[src/rtl/multicycle_ctrl.sv]
// rtl/multicycle_ctrl.sv - multi-cycle fetch/decode/execute/writeback sequencer
//
// Purpose: drives a 16-bit register/ALU datapath one instruction at a time.
// Each instruction is fetched over a req/ack handshake and latched into IR.
// It is then decoded into register selects, ALU op and write enable.
// The block also tracks the PC, counts retired ALU instructions, and flags
// illegal opcodes and fetch timeouts.
//
// Ports:
//   i_clk          system clock, rising edge
//   i_rst          asynchronous active-low reset
//   i_run          start pulse, only looked at in IDLE
//   i_imem_ack     instruction memory ack, i_ins_in valid while high
//   i_ins_in[15:0] instruction word from memory
//   o_pc[7:0]      current PC / instruction memory address
//   o_imem_req     fetch request
//   o_read_reg1    IR[8:6]
//   o_read_reg2    IR[5:3]
//   o_write_reg    IR[2:0]
//   o_alu_op[2:0]  ALU operation of the current instruction
//   o_wr_en        register-file write enable (WB cycle only)
//   o_busy         high in FETCH/DECODE/EXEC/WB
//   o_halted       high in HALT
//   o_err_illegal  sticky illegal-opcode flag
//   o_err_timeout  sticky fetch-timeout flag
//   o_retired      saturating count of retired ALU instructions

module multicycle_ctrl #(
   parameter logic [7:0]  START_PC      = 8'h00,
   parameter int unsigned FETCH_TIMEOUT = 16
) (
   input  logic        i_clk,
   input  logic        i_rst,
   input  logic        i_run,
   input  logic        i_imem_ack,
   input  logic [15:0] i_ins_in,
   output logic [7:0]  o_pc,
   output logic        o_imem_req,
   output logic [2:0]  o_read_reg1,
   output logic [2:0]  o_read_reg2,
   output logic [2:0]  o_write_reg,
   output logic [2:0]  o_alu_op,
   output logic        o_wr_en,
   output logic        o_busy,
   output logic        o_halted,
   output logic        o_err_illegal,
   output logic        o_err_timeout,
   output logic [15:0] o_retired
);

   typedef enum logic [2:0] {
      S_IDLE   = 3'd0,
      S_FETCH  = 3'd1,
      S_DECODE = 3'd2,
      S_EXEC   = 3'd3,
      S_WB     = 3'd4,
      S_HALT   = 3'd5
   } state_t;

   localparam logic [6:0] OP_NOP  = 7'h00;
   localparam logic [6:0] OP_HALT = 7'h7F;
   // Last count value before the timeout fires; the counter holds the number
   // of FETCH cycles already spent without an ack.
   localparam logic [7:0] TO_LAST = 8'(FETCH_TIMEOUT - 1);

   state_t      r_state;
   logic [15:0] r_ir;
   logic [7:0]  r_pc;
   logic [7:0]  r_to_cnt;
   logic [2:0]  r_alu_op;
   logic        r_wr_en;
   logic        r_imem_req;
   logic        r_busy;
   logic        r_halted;
   logic        r_err_illegal;
   logic        r_err_timeout;
   logic [15:0] r_retired;

   logic [6:0]  w_opcode;
   logic        w_is_alu;
   logic [2:0]  w_alu_dec;

   assign w_opcode = r_ir[15:9];

   always_comb begin
      w_is_alu  = 1'b1;
      w_alu_dec = 3'd0;
      case (w_opcode)
         7'h01:   w_alu_dec = 3'd0;
         7'h02:   w_alu_dec = 3'd1;
         7'h03:   w_alu_dec = 3'd2;
         7'h04:   w_alu_dec = 3'd3;
         7'h05:   w_alu_dec = 3'd4;
         default: w_is_alu  = 1'b0;
      endcase
   end

   always_ff @(posedge i_clk or negedge i_rst) begin
      if (!i_rst) begin
         r_state       <= S_IDLE;
         r_ir          <= 16'h0000;
         r_pc          <= START_PC;
         r_to_cnt      <= 8'd0;
         r_alu_op      <= 3'd0;
         r_wr_en       <= 1'b0;
         r_imem_req    <= 1'b0;
         r_busy        <= 1'b0;
         r_halted      <= 1'b0;
         r_err_illegal <= 1'b0;
         r_err_timeout <= 1'b0;
         r_retired     <= 16'h0000;
      end else begin
         case (r_state)
            S_IDLE: begin
               if (i_run) begin
                  r_state    <= S_FETCH;
                  r_imem_req <= 1'b1;
                  r_busy     <= 1'b1;
               end
            end

            S_FETCH: begin
               // An ack always beats a timeout landing in the same cycle.
               if (i_imem_ack) begin
                  r_ir       <= i_ins_in;
                  r_to_cnt   <= 8'd0;
                  r_imem_req <= 1'b0;
                  r_state    <= S_DECODE;
               end else if (r_to_cnt == TO_LAST) begin
                  r_to_cnt      <= 8'd0;
                  r_err_timeout <= 1'b1;
                  r_imem_req    <= 1'b0;
                  r_busy        <= 1'b0;
                  r_halted      <= 1'b1;
                  r_state       <= S_HALT;
               end else begin
                  r_to_cnt <= r_to_cnt + 8'd1;
               end
            end

            S_DECODE: begin
               if (w_is_alu) begin
                  r_alu_op <= w_alu_dec;
                  r_state  <= S_EXEC;
               end else if (w_opcode == OP_HALT) begin
                  r_busy   <= 1'b0;
                  r_halted <= 1'b1;
                  r_state  <= S_HALT;
               end else begin
                  // NOP and illegal opcodes both just step the PC.
                  if (w_opcode != OP_NOP) begin
                     r_err_illegal <= 1'b1;
                  end
                  r_pc       <= r_pc + 8'd1;
                  r_imem_req <= 1'b1;
                  r_state    <= S_FETCH;
               end
            end

            S_EXEC: begin
               // Registered wr_en: setting it here makes it high for WB only.
               r_wr_en <= 1'b1;
               r_state <= S_WB;
            end

            S_WB: begin
               r_wr_en    <= 1'b0;
               r_pc       <= r_pc + 8'd1;
               if (r_retired != 16'hFFFF) begin
                  r_retired <= r_retired + 16'd1;
               end
               r_imem_req <= 1'b1;
               r_state    <= S_FETCH;
            end

            S_HALT: begin
               r_imem_req <= 1'b0;
               r_wr_en    <= 1'b0;
            end

            default: begin
               r_state    <= S_IDLE;
               r_imem_req <= 1'b0;
               r_wr_en    <= 1'b0;
               r_busy     <= 1'b0;
            end
         endcase
      end
   end

   assign o_pc          = r_pc;
   assign o_imem_req    = r_imem_req;
   assign o_read_reg1   = r_ir[8:6];
   assign o_read_reg2   = r_ir[5:3];
   assign o_write_reg   = r_ir[2:0];
   assign o_alu_op      = r_alu_op;
   assign o_wr_en       = r_wr_en;
   assign o_busy        = r_busy;
   assign o_halted      = r_halted;
   assign o_err_illegal = r_err_illegal;
   assign o_err_timeout = r_err_timeout;
   assign o_retired     = r_retired;

endmodule

[config.mk]
export PLATFORM = asap7
export DESIGN_NAME = multicycle_ctrl
export DESIGN_NICKNAME = d
export VERILOG_FILES = /design/src/rtl/multicycle_ctrl.sv
export SDC_FILE = /design/constraint.sdc
export NUM_CORES = 1
export LEC_CHECK = 0
export ABC_AREA = 1
export BUFFER_PORTS_ARGS = -buffer_cell BUFx2_ASAP7_75t_R
export CORE_ASPECT_RATIO = 2
export CORE_MARGIN = 1.5
export CORE_UTILIZATION = 30
export CORNER = TC
export CTS_CLUSTER_SIZE = 20
export DETAILED_ROUTE_END_ITERATION = 16
export GPL_ROUTABILITY_DRIVEN = 1
export GPL_TIMING_DRIVEN = 0
export PLACE_DENSITY = 0.45
export SYNTH_ARGS = -nofsm -noshare
export SYNTH_HDL_FRONTEND = slang
export SYNTH_SLANG_ARGS = --single-unit
[constraint.sdc]
# times in ps, capacitances in fF
create_clock -name i_clk -period 290 [get_ports i_clk]
set_input_delay 14.5 -clock i_clk [delete_from_list [all_inputs] [get_ports i_clk]]
set_output_delay 14.5 -clock i_clk [all_outputs]
set_load 0.5 [all_outputs]
Word-level counts from Yosys, hierarchy flattened
Index checks and enable logic that the tools add are counted.
Storage, ports and cells
  logic and storage cells: 87
  output and inout bits: 42
  bits in registers: 60
  input bits: 20
Operators by class
  reduce and logical (&&, ||, !) cells: 17
  muxes and demuxes: 29
  bitwise gates (word level): 6
  equal/unequal tests: 20
  add/sub/neg operators: 3
Operators with widths (count)
  $mux W8: 4
  $pmux W3 S6: 1
  $add A16 B1 Y16 const B: 1
  $add A8 B1 Y8 const B: 2
  $ne A16 B16 Y1 const B: 1
  $pmux W8 S2: 1
  $mux W3: 5
  $eq A7 B2 Y1 const B: 2
  $eq A7 B3 Y1 const B: 2
  $mux W1: 13
  $ne A2 B2 Y1 const B: 6
  $pmux W3 S4: 1
  $reduce_and A5 Y1: 2
  $reduce_and A3 Y1: 3
  $eq A8 B4 Y1 const B: 1
  $eq A7 B1 Y1 const B: 1
  $eq A7 B7 Y1 const B: 1
  $reduce_bool A7 Y1: 1
  $eq A3 B2 Y1 const B: 2
  $eq A3 B3 Y1 const B: 2
  $not A1 Y1: 6
  $reduce_and A2 Y1: 3
  $reduce_and A6 Y1: 1
  $reduce_or A3 Y1: 2
  other kinds (9): 11

Logic depth before layout (Yosys ltp)
Gate-level depths: netlist (run 1).
  depth after elaboration: 5
  gate-level depth with buffers: 9
  depth with buffers taken out: 9

Worst setup path after synthesis (run 1)
OpenSTA, ideal clock, no wires.
  path kind: register to register
  from: register r_retired[5], in the netlist o_retired[5]
  to: register r_retired[9], in the netlist o_retired[9]
  stages on the path, launching flop included: 9
  buffers on the path: 0
  arrival: 250.4 ps
  clock period less this slack: 272.8 ps
  required time: 267.6 ps
  path slack: 17.2 ps
  cell sequence: DFFASRHQNx1 NOR2x1 AND4x2 NAND2x2 NOR2x2 AOI21x1 INVx2 NAND2x1 NAND2x2
On the way
  cells in the longest elaborated chain, start to end: 2
  elaborated cells between the ends (all ways): 3
  classes of those cells: add/sub (1); eq/ne (1); reduce/logical (1)
RTL lines
  from (decl): RTL line 77  | logic [15:0] r_retired;
  from (signal assigned): RTL line 170  | r_retired <= r_retired + 16'd1;
  branches (longest 2 deep; another with $add A16 B1 Y16)
Parallel ways; which one is timed is not known.
A chain may end at the register's enable or synchronous reset.

Worst setup path in the final report (run 1)
  from: register r_ir[9]
  to: register r_pc[5], in the netlist o_pc[5]
On the way
  cells in the longest elaborated chain, start to end: 5
  elaborated cells between the ends (all ways): 11
  classes of those cells: eq/ne (8); mux (1); reduce/logical (2)
RTL lines
  from (decl): RTL line 67  | logic [15:0] r_ir;
  from (signal assigned): RTL line 125  | r_ir <= i_ins_in;
  $eq A7 B3 Y1, or another cell as far along: RTL line 88  | case (w_opcode)
  $reduce_or A5 Y1 (no source line)
  $mux W1: RTL line 88
  $ne A2 B2 Y1 (no source line)
  $reduce_and A3 Y1 (no source line) (*)
  to (signal assigned): RTL line 154  | r_pc <= r_pc + 8'd1;
  to (signal assigned): RTL line 168  | r_pc <= r_pc + 8'd1;
  to (decl): RTL line 68  | logic [7:0] r_pc;
Mark *: on every way between the ends. The rest lies on a longest branch, timed or not.

==> summary.txt, run 1 <==
Pwr
  – Maximum VDD drop: 3550 µV
  – Pwr dens: 15700 mW/mm²
  – Lkg Pwr: 51.0 nW

Die
  – Die X: 12.3 µm
  – Core area: 171 µm²
  – Row cnt: 68
  – Top-level I/O count: 62
  – Die Y: 21.6 µm
  – Initial Utilization: 0.305
  – Die ar.: 266 µm²

Detailed routing
  – Vias per cell: 5.20
  – WL per Instance: 1.56 µm
  – Iter 0 DRT Violations: 64
  – Residual DRC: 0
  – Routed wire length: 1100 µm
  – TritonRoute pass-1 iters: 3
  – DR vias: 3676
  – Post-route ant nets: 0

Layout
  – Final Cell Area: 69.2 µm²
  – Layout net count: 588
  – Layout cell share with drive strength beyond 1: 0.359
  – Fill count: 921
  – Most common cell after layout, fill and taps aside: BUFx2
  – Area growth, synth to finish: 33.2%
  – Most frequent cells in the layout: 112 x BUFx2, 62 x INVx1, 60 x DFFASRHQNx1, 60 x TIEHIx1, 34 x NAND2x1
  – ANT cells: 0
  – Final core utilization: 0.406

Place
  – Placed cell area: 62.9 µm²
  – PortBufs: 60
  – Routability Congestion: 0.509
  – HPWL after DPL: 833 µm

STA
  – Hold slack final: -0.163 ps
  – Final Hold Vio Count: 1
  – Final worst path period need: 281 ps
  – RSZ-0062 raised after global routing: yes
  – Max Clk Rate: 3.56 GHz
  – Slew Viols, Final: 0
  – Max_slew headroom: 0.0841
  – Worst slew pin tran: 293 ps
  – Setup Skew: 3.63 ps
  – Final period util: 0.968
  – Endpoints failing setup: 0

Setup path
  – CP endpoint kind: flop
  – Crit-path cells: INVx1 -> NAND2x1 -> NOR2x1 -> NAND2x1 -> NAND3x1 -> AOI21x1 -> BUFx3 -> BUFx6f -> OAI21x1
  – CP peak stage delay: 76 ps
  – WS Path Type: reg2reg
  – Buf/Inv on CP: 3
  – Crit path top cell by count: NAND2x1
  – Crit path DAT: 324 ps
  – Slowest cell on the critical path: DFFASRHQNx1
  – Startpoint type of the worst setup path: flop
  – CP delay by family, top: flip-flops
  – Required time worst endpoint: 333 ps
  – Worst Path Max Fanout: 5
  – Reg2reg setup slack: 9 ps

Global routing
  – Total Routing Usage GR: 0.0523
  – Vias in the first global route: 3651
  – First-pass GRT wire length: 1750 µm
  – Largest net degree at the start of global routing: 61
  – Overflow after GRT: 0

Synth
  – Syn Inst Count: 384
  – Sequential fraction of the synthesis area: 0.438
  – Post-synth top area share: 0.438
  – Dominant cells by area after synthesis: DFFASRHQNx1 44%, NAND2x1 6.1%, INVx1 5.3%, AND3x1 5.2%, OAI21x1 5.2%
  – Unique masters post-synth: 30
  – Register bit total from synthesis: 60
  – Avg Inst Size Synth: 0.135 µm²
  – Area of the mapped netlist: 52.0 µm²
  – Yosys Warn Count: 1
  – Dominant cell type by area after synthesis: DFFASRHQNx1

Clocking
  – Number of buffers on the longest clock path: 2
  – Clk slew on worst S/H paths: 20 ps
  – Root cell of the clock tree: BUFx4
  – CTS Buf Count: 9
  – CTS tree: done
  – H-tree depth: 3
  – Worst skew pair latency: 62 ps
  – Sinks on Clock Net: 60

Status
  – Failing checks: negative hold slack
  – Status: finished, violations left

Worst hold path
  – Hold crit path type: in2async

Run
  – Maxcap violations: 0
[through the flow]
step / instances / TNS, ps / hold slack (ps) / power, mW / setup slack [ps]
6_report: 707 / 0 / -0.163 / 1.08 / 9.39
5_1_grt: 707 / -10.1 / 3.25 / 1.14 / -3.43
4_1_cts: 693 / -0.775 / 2.25 / 1.07 / -0.775
3_5_place_dp: 639 / -34.2 / 42.0 / 0.850 / -11.2
3_3_place_gp: 639 / -28.8 / 41.9 / 0.847 / -10.7
2_1_floorplan: 443 / 0 / -6.66 / 0.740 / 17.2
[sequential cells by signal, summed over array words and instances, names as in the netlist, 3 cells and up]
name       cells
o_retired     16
r_ir          16
o_pc           8
r_to_cnt       8
o_alu_op       3
r_state        3
[worst register-to-register path: cells and delay by family, from the launching register on]
family                 cells  stage delay (ps)
AOI/OAI and AO/OA          2               34
buffers and inverters      3               76
DFF                        1               76
and+or+nand+nor            4               75
[synth_stat cells, drive strengths merged]
master and count:
XOR2 15, NOR3 2, NAND2 42, AO22 1, AND3 32, NAND3 9
AND2 13, OA21 6, OR2 2, AOI21 17, OR4 1, DFFASRHQN 60
AO32 2, NOR2 34, TIEHI 1, INV 74, AND4 2, OAI21 23
OAI22 1, OR3 4, AO21 26, BUF 17
[logic make-up (layout without fill, tap and decap cells)]
group,after synthesis,count (layout),share of synthesized area
other,1,60,0.000842
flip-flops,60,60,0.438
AND/OR/NAND/NOR,141,141,0.267
AO/OA/AOI/OAI,76,76,0.155
buffers and inverters,91,219,0.0920
XOR/XNOR,15,15,0.0477
[layer usage]
layer,vias to the layer above,routed length (µm),GRT usage
M5,0,36,0.0196
M7,-,0,0
M2,2034,376,0.0922
M6,0,0,0
M4,33,63,0.0164
M3,113,624,0.123
M1,1496,-,-
[path summary, 6_finish.rpt]
check                               startpoint                  endpoint  cells past startpoint
setup / recovery           r_ir[9]$_DFFE_PN0P_       o_pc[5]$_DFFE_PN0P_                      9
max in group asynchronous                i_rst       r_ir[9]$_DFFE_PN0P_                      1
hold / removal                           i_rst  o_retired[9]$_DFFE_PN0P_                      1
hold reg to reg            o_pc[4]$_DFFE_PN0P_       o_pc[4]$_DFFE_PN0P_                      1
setup reg to reg           r_ir[9]$_DFFE_PN0P_       o_pc[5]$_DFFE_PN0P_                      9
min in group i_clk                       i_run    r_state[0]$_DFFE_PN0P_                      4
[power by group]
part	switching [mW]	total [mW]	internal, mW
Sequential	0.0550	0.352	0.296
Clock	0.0875	0.206	0.119
Combinational	0.285	0.527	0.241
Total	0.428	1.08	0.656
[layout make-up]
| class | instances | area (µm²) | area share |
|---|---|---|---|
| multi-input combinational | 232 | 24.6 | 0.355 |
| sequential | 60 | 22.7 | 0.329 |
| timing repair buffer | 114 | 8.62 | 0.124 |
| tap | 136 | 3.97 | 0.0573 |
| inverter | 74 | 3.47 | 0.0501 |
| tie | 60 | 2.62 | 0.0379 |
| clock buffer | 14 | 1.85 | 0.0268 |
| buffer | 17 | 1.36 | 0.0196 |
[what timing repair did]
action,in CTS,in global routing
setup buffers,3,13
gates cloned,0,1
pin swaps,0,5
endpoints found under the hold margin,16,0
setup endpoints to repair,8,20
gates resized for setup,2,4
hold buffers,37,0
No activity file was read; power rests on OpenSTA's default activity.
==> inputs of run 2 (changes only) <==
==> config.mk (replaced) <==
export PLATFORM = asap7
export DESIGN_NAME = multicycle_ctrl
export DESIGN_NICKNAME = d
export VERILOG_FILES = /design/src/rtl/multicycle_ctrl.sv
export SDC_FILE = /design/constraint.sdc
export NUM_CORES = 1
export LEC_CHECK = 0
export BUFFER_PORTS_ARGS = -buffer_cell BUFx2_ASAP7_75t_R
export CORE_ASPECT_RATIO = 2
export CORE_MARGIN = 1
export CORE_UTILIZATION = 50
export CORNER = TC
export CTS_CLUSTER_SIZE = 20
export DETAILED_ROUTE_END_ITERATION = 16
export GPL_ROUTABILITY_DRIVEN = 1
export GPL_TIMING_DRIVEN = 0
export PLACE_DENSITY = 0.7
export SYNTH_ARGS = -nofsm -noshare
export SYNTH_HDL_FRONTEND = slang
export SYNTH_SLANG_ARGS = --single-unit
==> summary.txt, run 2 <==
Synth
  – Unique masters post-synth: 37 (+23%)
  – Synth top cells by count: 60 x DFFASRHQNx1, 56 x INVx1, 29 x AO21x1
  – Register bit total from synthesis: 60 (unchanged)
  – Yosys Warn Count: 1 (unchanged)
  – Most frequent cell after synthesis: DFFASRHQNx1
  – Top FF cell, synth: DFFASRHQNx1
  – Post-synth top area share: 0.492 (+0.0548)
  – Area of the mapped netlist: 46.2 µm² (-11%)
  – Dominant cells by area after synthesis: DFFASRHQNx1 49%, XNOR2x2 5.9%, AO21x1 5.5%, INVx1 5.3%, AND2x2 4.4%
  – Syn Inst Count: 321 (-16%)
  – Avg Inst Size Synth: 0.144 µm² (+6.3%)
  – Sequential fraction of the synthesis area: 0.492 (+0.0548)
  – Dominant cell type by area after synthesis: DFFASRHQNx1
  – Synth async-reset ratio: 1.00 (unchanged)

Place
  – Routability Congestion: 0.523 (+2.7%)
  – Pre-CTS setup slack: -13.5 ps (-2.33 ps)
  – HPWL after DPL: 628 µm (-25%)
  – PortBufs: 61 (+1.7%)

Die
  – Core area: 91.1 µm² (-47%)
  – Die ar.: 137 µm² (-48%)
  – Row cnt: 50 (-26%)
  – Top-level I/O count: 62 (unchanged)
  – Die X: 8.80 µm (-29%)
  – Initial Utilization: 0.507 (+0.202)
  – Die Y: 15.6 µm (-28%)

Setup path
  – Crit path DAT: 327 ps (+4 ps)
  – Crit-path cells: OR4x1 -> OR4x2 -> AOI21x1 -> OR5x1 -> XNOR2x2
  – WS Path Type: reg2reg
  – Startpoint type of the worst setup path: flop
  – CP endpoint kind: flop
  – Slowest cell on the critical path: DFFASRHQNx1
  – Required time worst endpoint: 334 ps (about the same)
  – CP peak stage delay: 68 ps (-8 ps)
  – Worst Path Max Fanout: 8 (+3)

Clocking
  – Number of buffers on the longest clock path: 2 (unchanged)
  – CTS Buf Count: 9 (unchanged)
  – Root cell of the clock tree: BUFx4
  – Worst skew pair latency: 61 ps (about the same)
  – Clk slew on worst S/H paths: 20 ps (about the same)
  – H-tree depth: 3 (unchanged)
  – Sinks on Clock Net: 60 (unchanged)
  – CTS tree: done

STA
  – Final worst path period need: 283 ps (+2.86 ps)
  – Max Clk Rate: 3.53 GHz (-1.0%)
  – Total negative slack: 0 ps (unchanged)
  – Final Hold Vio Count: 0 (-1)
  – Max_slew headroom: 0.191 (+0.107)
  – Slew Viols, Final: 0 (unchanged)
  – Final period util: 0.978 (+0.00987)
  – RSZ-0062 raised after global routing: no
  – Worst slew pin tran: 259 ps (-34.2 ps)
  – Final WS setup: 6.52 ps (-2.86 ps)
  – Endpoints failing setup: 0 (unchanged)
  – Setup Skew: 3.79 ps (+0.164 ps)

Layout
  – Area growth, synth to finish: 33.4%
  – Layout net count: 513 (-13%)
  – Most common cell after layout, fill and taps aside: BUFx2
  – Layout cell share with drive strength beyond 1: 0.396 (+0.0366)
  – ANT cells: 0 (unchanged)
  – Most frequent cells in the layout: 95 x BUFx2, 60 x DFFASRHQNx1, 60 x TIEHIx1

Detailed routing
  – TritonRoute pass-1 iters: 2 (-1)
  – Routed wire length: 862 µm (-22%)
  – Post-route ant nets: 0 (unchanged)
  – Vias per cell: 5.67 (+9.1%)
  – Residual DRC: 0 (unchanged)
  – DR vias: 3391 (-7.8%)
  – Iter 0 DRT Violations: 50 (-22%)
  – WL per Instance: 1.44 µm (-7.4%)

Global routing
  – Largest net degree at the start of global routing: 61 (unchanged)
  – First-pass GRT wire length: 1410 µm (-20%)
  – Overflow after GRT: 0 (unchanged)
  – Vias in the first global route: 3342 (-8.5%)
  – Total Routing Usage GR: 0.0787 (+0.0265)

Status
  – Status: finished, final reports clean

Pwr
  – Maximum VDD drop: 4060 µV (+14%)
  – Pwr dens: 18200 mW/mm² (+16%)
  – Lkg Pwr: 45.7 nW (-10%)

Run
  – Maxcap violations: 0 (unchanged)

Worst hold path
  – Hold crit path type: in2reg
[run 2: cell count changes after synthesis, sizes merged, moves of 4 or more]
cell / delta
XNOR2: +17
AND2: +12
AND3: -21
OR3: +11
INV: -17
AOI21: -15
NAND2: -28
OR4: +9
OAI21: -14
NOR2: -21
AO21: +4
OR5: +8
XOR2: -14
NAND3: -8
[run 2: layer usage]
metal  wire [µm]  vias up  GRT usage  share of wire
M1             -     1341          -              -
M2           301     1856      0.153           0.35
M3           460      151      0.171           0.53
M4            59       43     0.0256          0.068
M5            40        0     0.0347          0.046
M6             0        0          0              0
M7             0        -          0              0
[run 2: cells by family (layout without fill, tap and decap cells)]
kind of cell              Yosys count  count (layout)  synth area share
and+or+nand+nor                   108             108             0.222
xor gates and xnor gates           18              18            0.0625
buffers and inverters              73             191            0.0811
DFF                                60              60             0.492
AOI/OAI and AO/OA                  61              61             0.141
other                               1              60          0.000947
[run 2: cell type report]
type,instances,area [µm²]
fill,483,29.5
sequential,60,22.7
multi-input combinational,187,19.7
timing repair buffer,102,7.73
tap,100,2.92
tie,60,2.62
inverter,57,2.51
clock buffer,15,2.06
buffer,16,1.27
clock inverter,1,0.0875
[run 2: final timing paths]
| kind | end | slack (ps) | cells after the start | startpoint |
|---|---|---|---|---|
| setup / recovery | o_pc[7]$_DFFE_PN0P_ | 7 | 5 | r_ir[14]$_DFFE_PN0P_ |
| hold / removal | r_state[0]$_DFFE_PN0P_ | 3 | 4 | i_run |
| setup reg to reg | o_pc[7]$_DFFE_PN0P_ | 7 | 5 | r_ir[14]$_DFFE_PN0P_ |
| hold reg to reg | o_err_timeout$_DFFE_PN0P_ | 56 | 1 | o_err_timeout$_DFFE_PN0P_ |
| max in group asynchronous | o_retired[3]$_DFFE_PN0P_ | 234 | 1 | i_rst |
| min in group asynchronous | o_pc[4]$_DFFE_PN0P_ | 5 | 1 | i_rst |
[run 2: repair_timing]
action	in CTS	in global routing
resized for setup	2	2
gates cloned	0	0
endpoints found under the hold margin	19	0
hold buffers	21	0
setup endpoints to repair	14	6
pin swaps	3	3
setup buffers	9	11
[run 2: power breakdown]
group          total (mW)  internal (mW)  switching, mW
logic               0.537          0.284          0.252
clock network       0.222          0.134         0.0873
registers           0.361          0.307         0.0542
[run 2: worst max-delay path: cells and delay by family, from the launching register on]
family | cells | cell delay [ps]
AND/OR/NAND/NOR | 3 | 136
flip-flops | 1 | 68
AO/OA/AOI/OAI | 1 | 37
XOR/XNOR | 1 | 23
[run 2: stage by stage]
stage	std cells	area (µm²)	utilization	hold WS (ps)	power, mW
global route	598	61.6	0.676	0.493	1.17
finish	598	61.6	0.676	3.00	1.12
global placement	541	56.1	0.616	40.3	0.849
CTS	587	60.6	0.665	0.0138	1.10
detailed placement	541	56.1	0.616	40.5	0.857
floorplan	380	48.8	-	-6.66	0.754
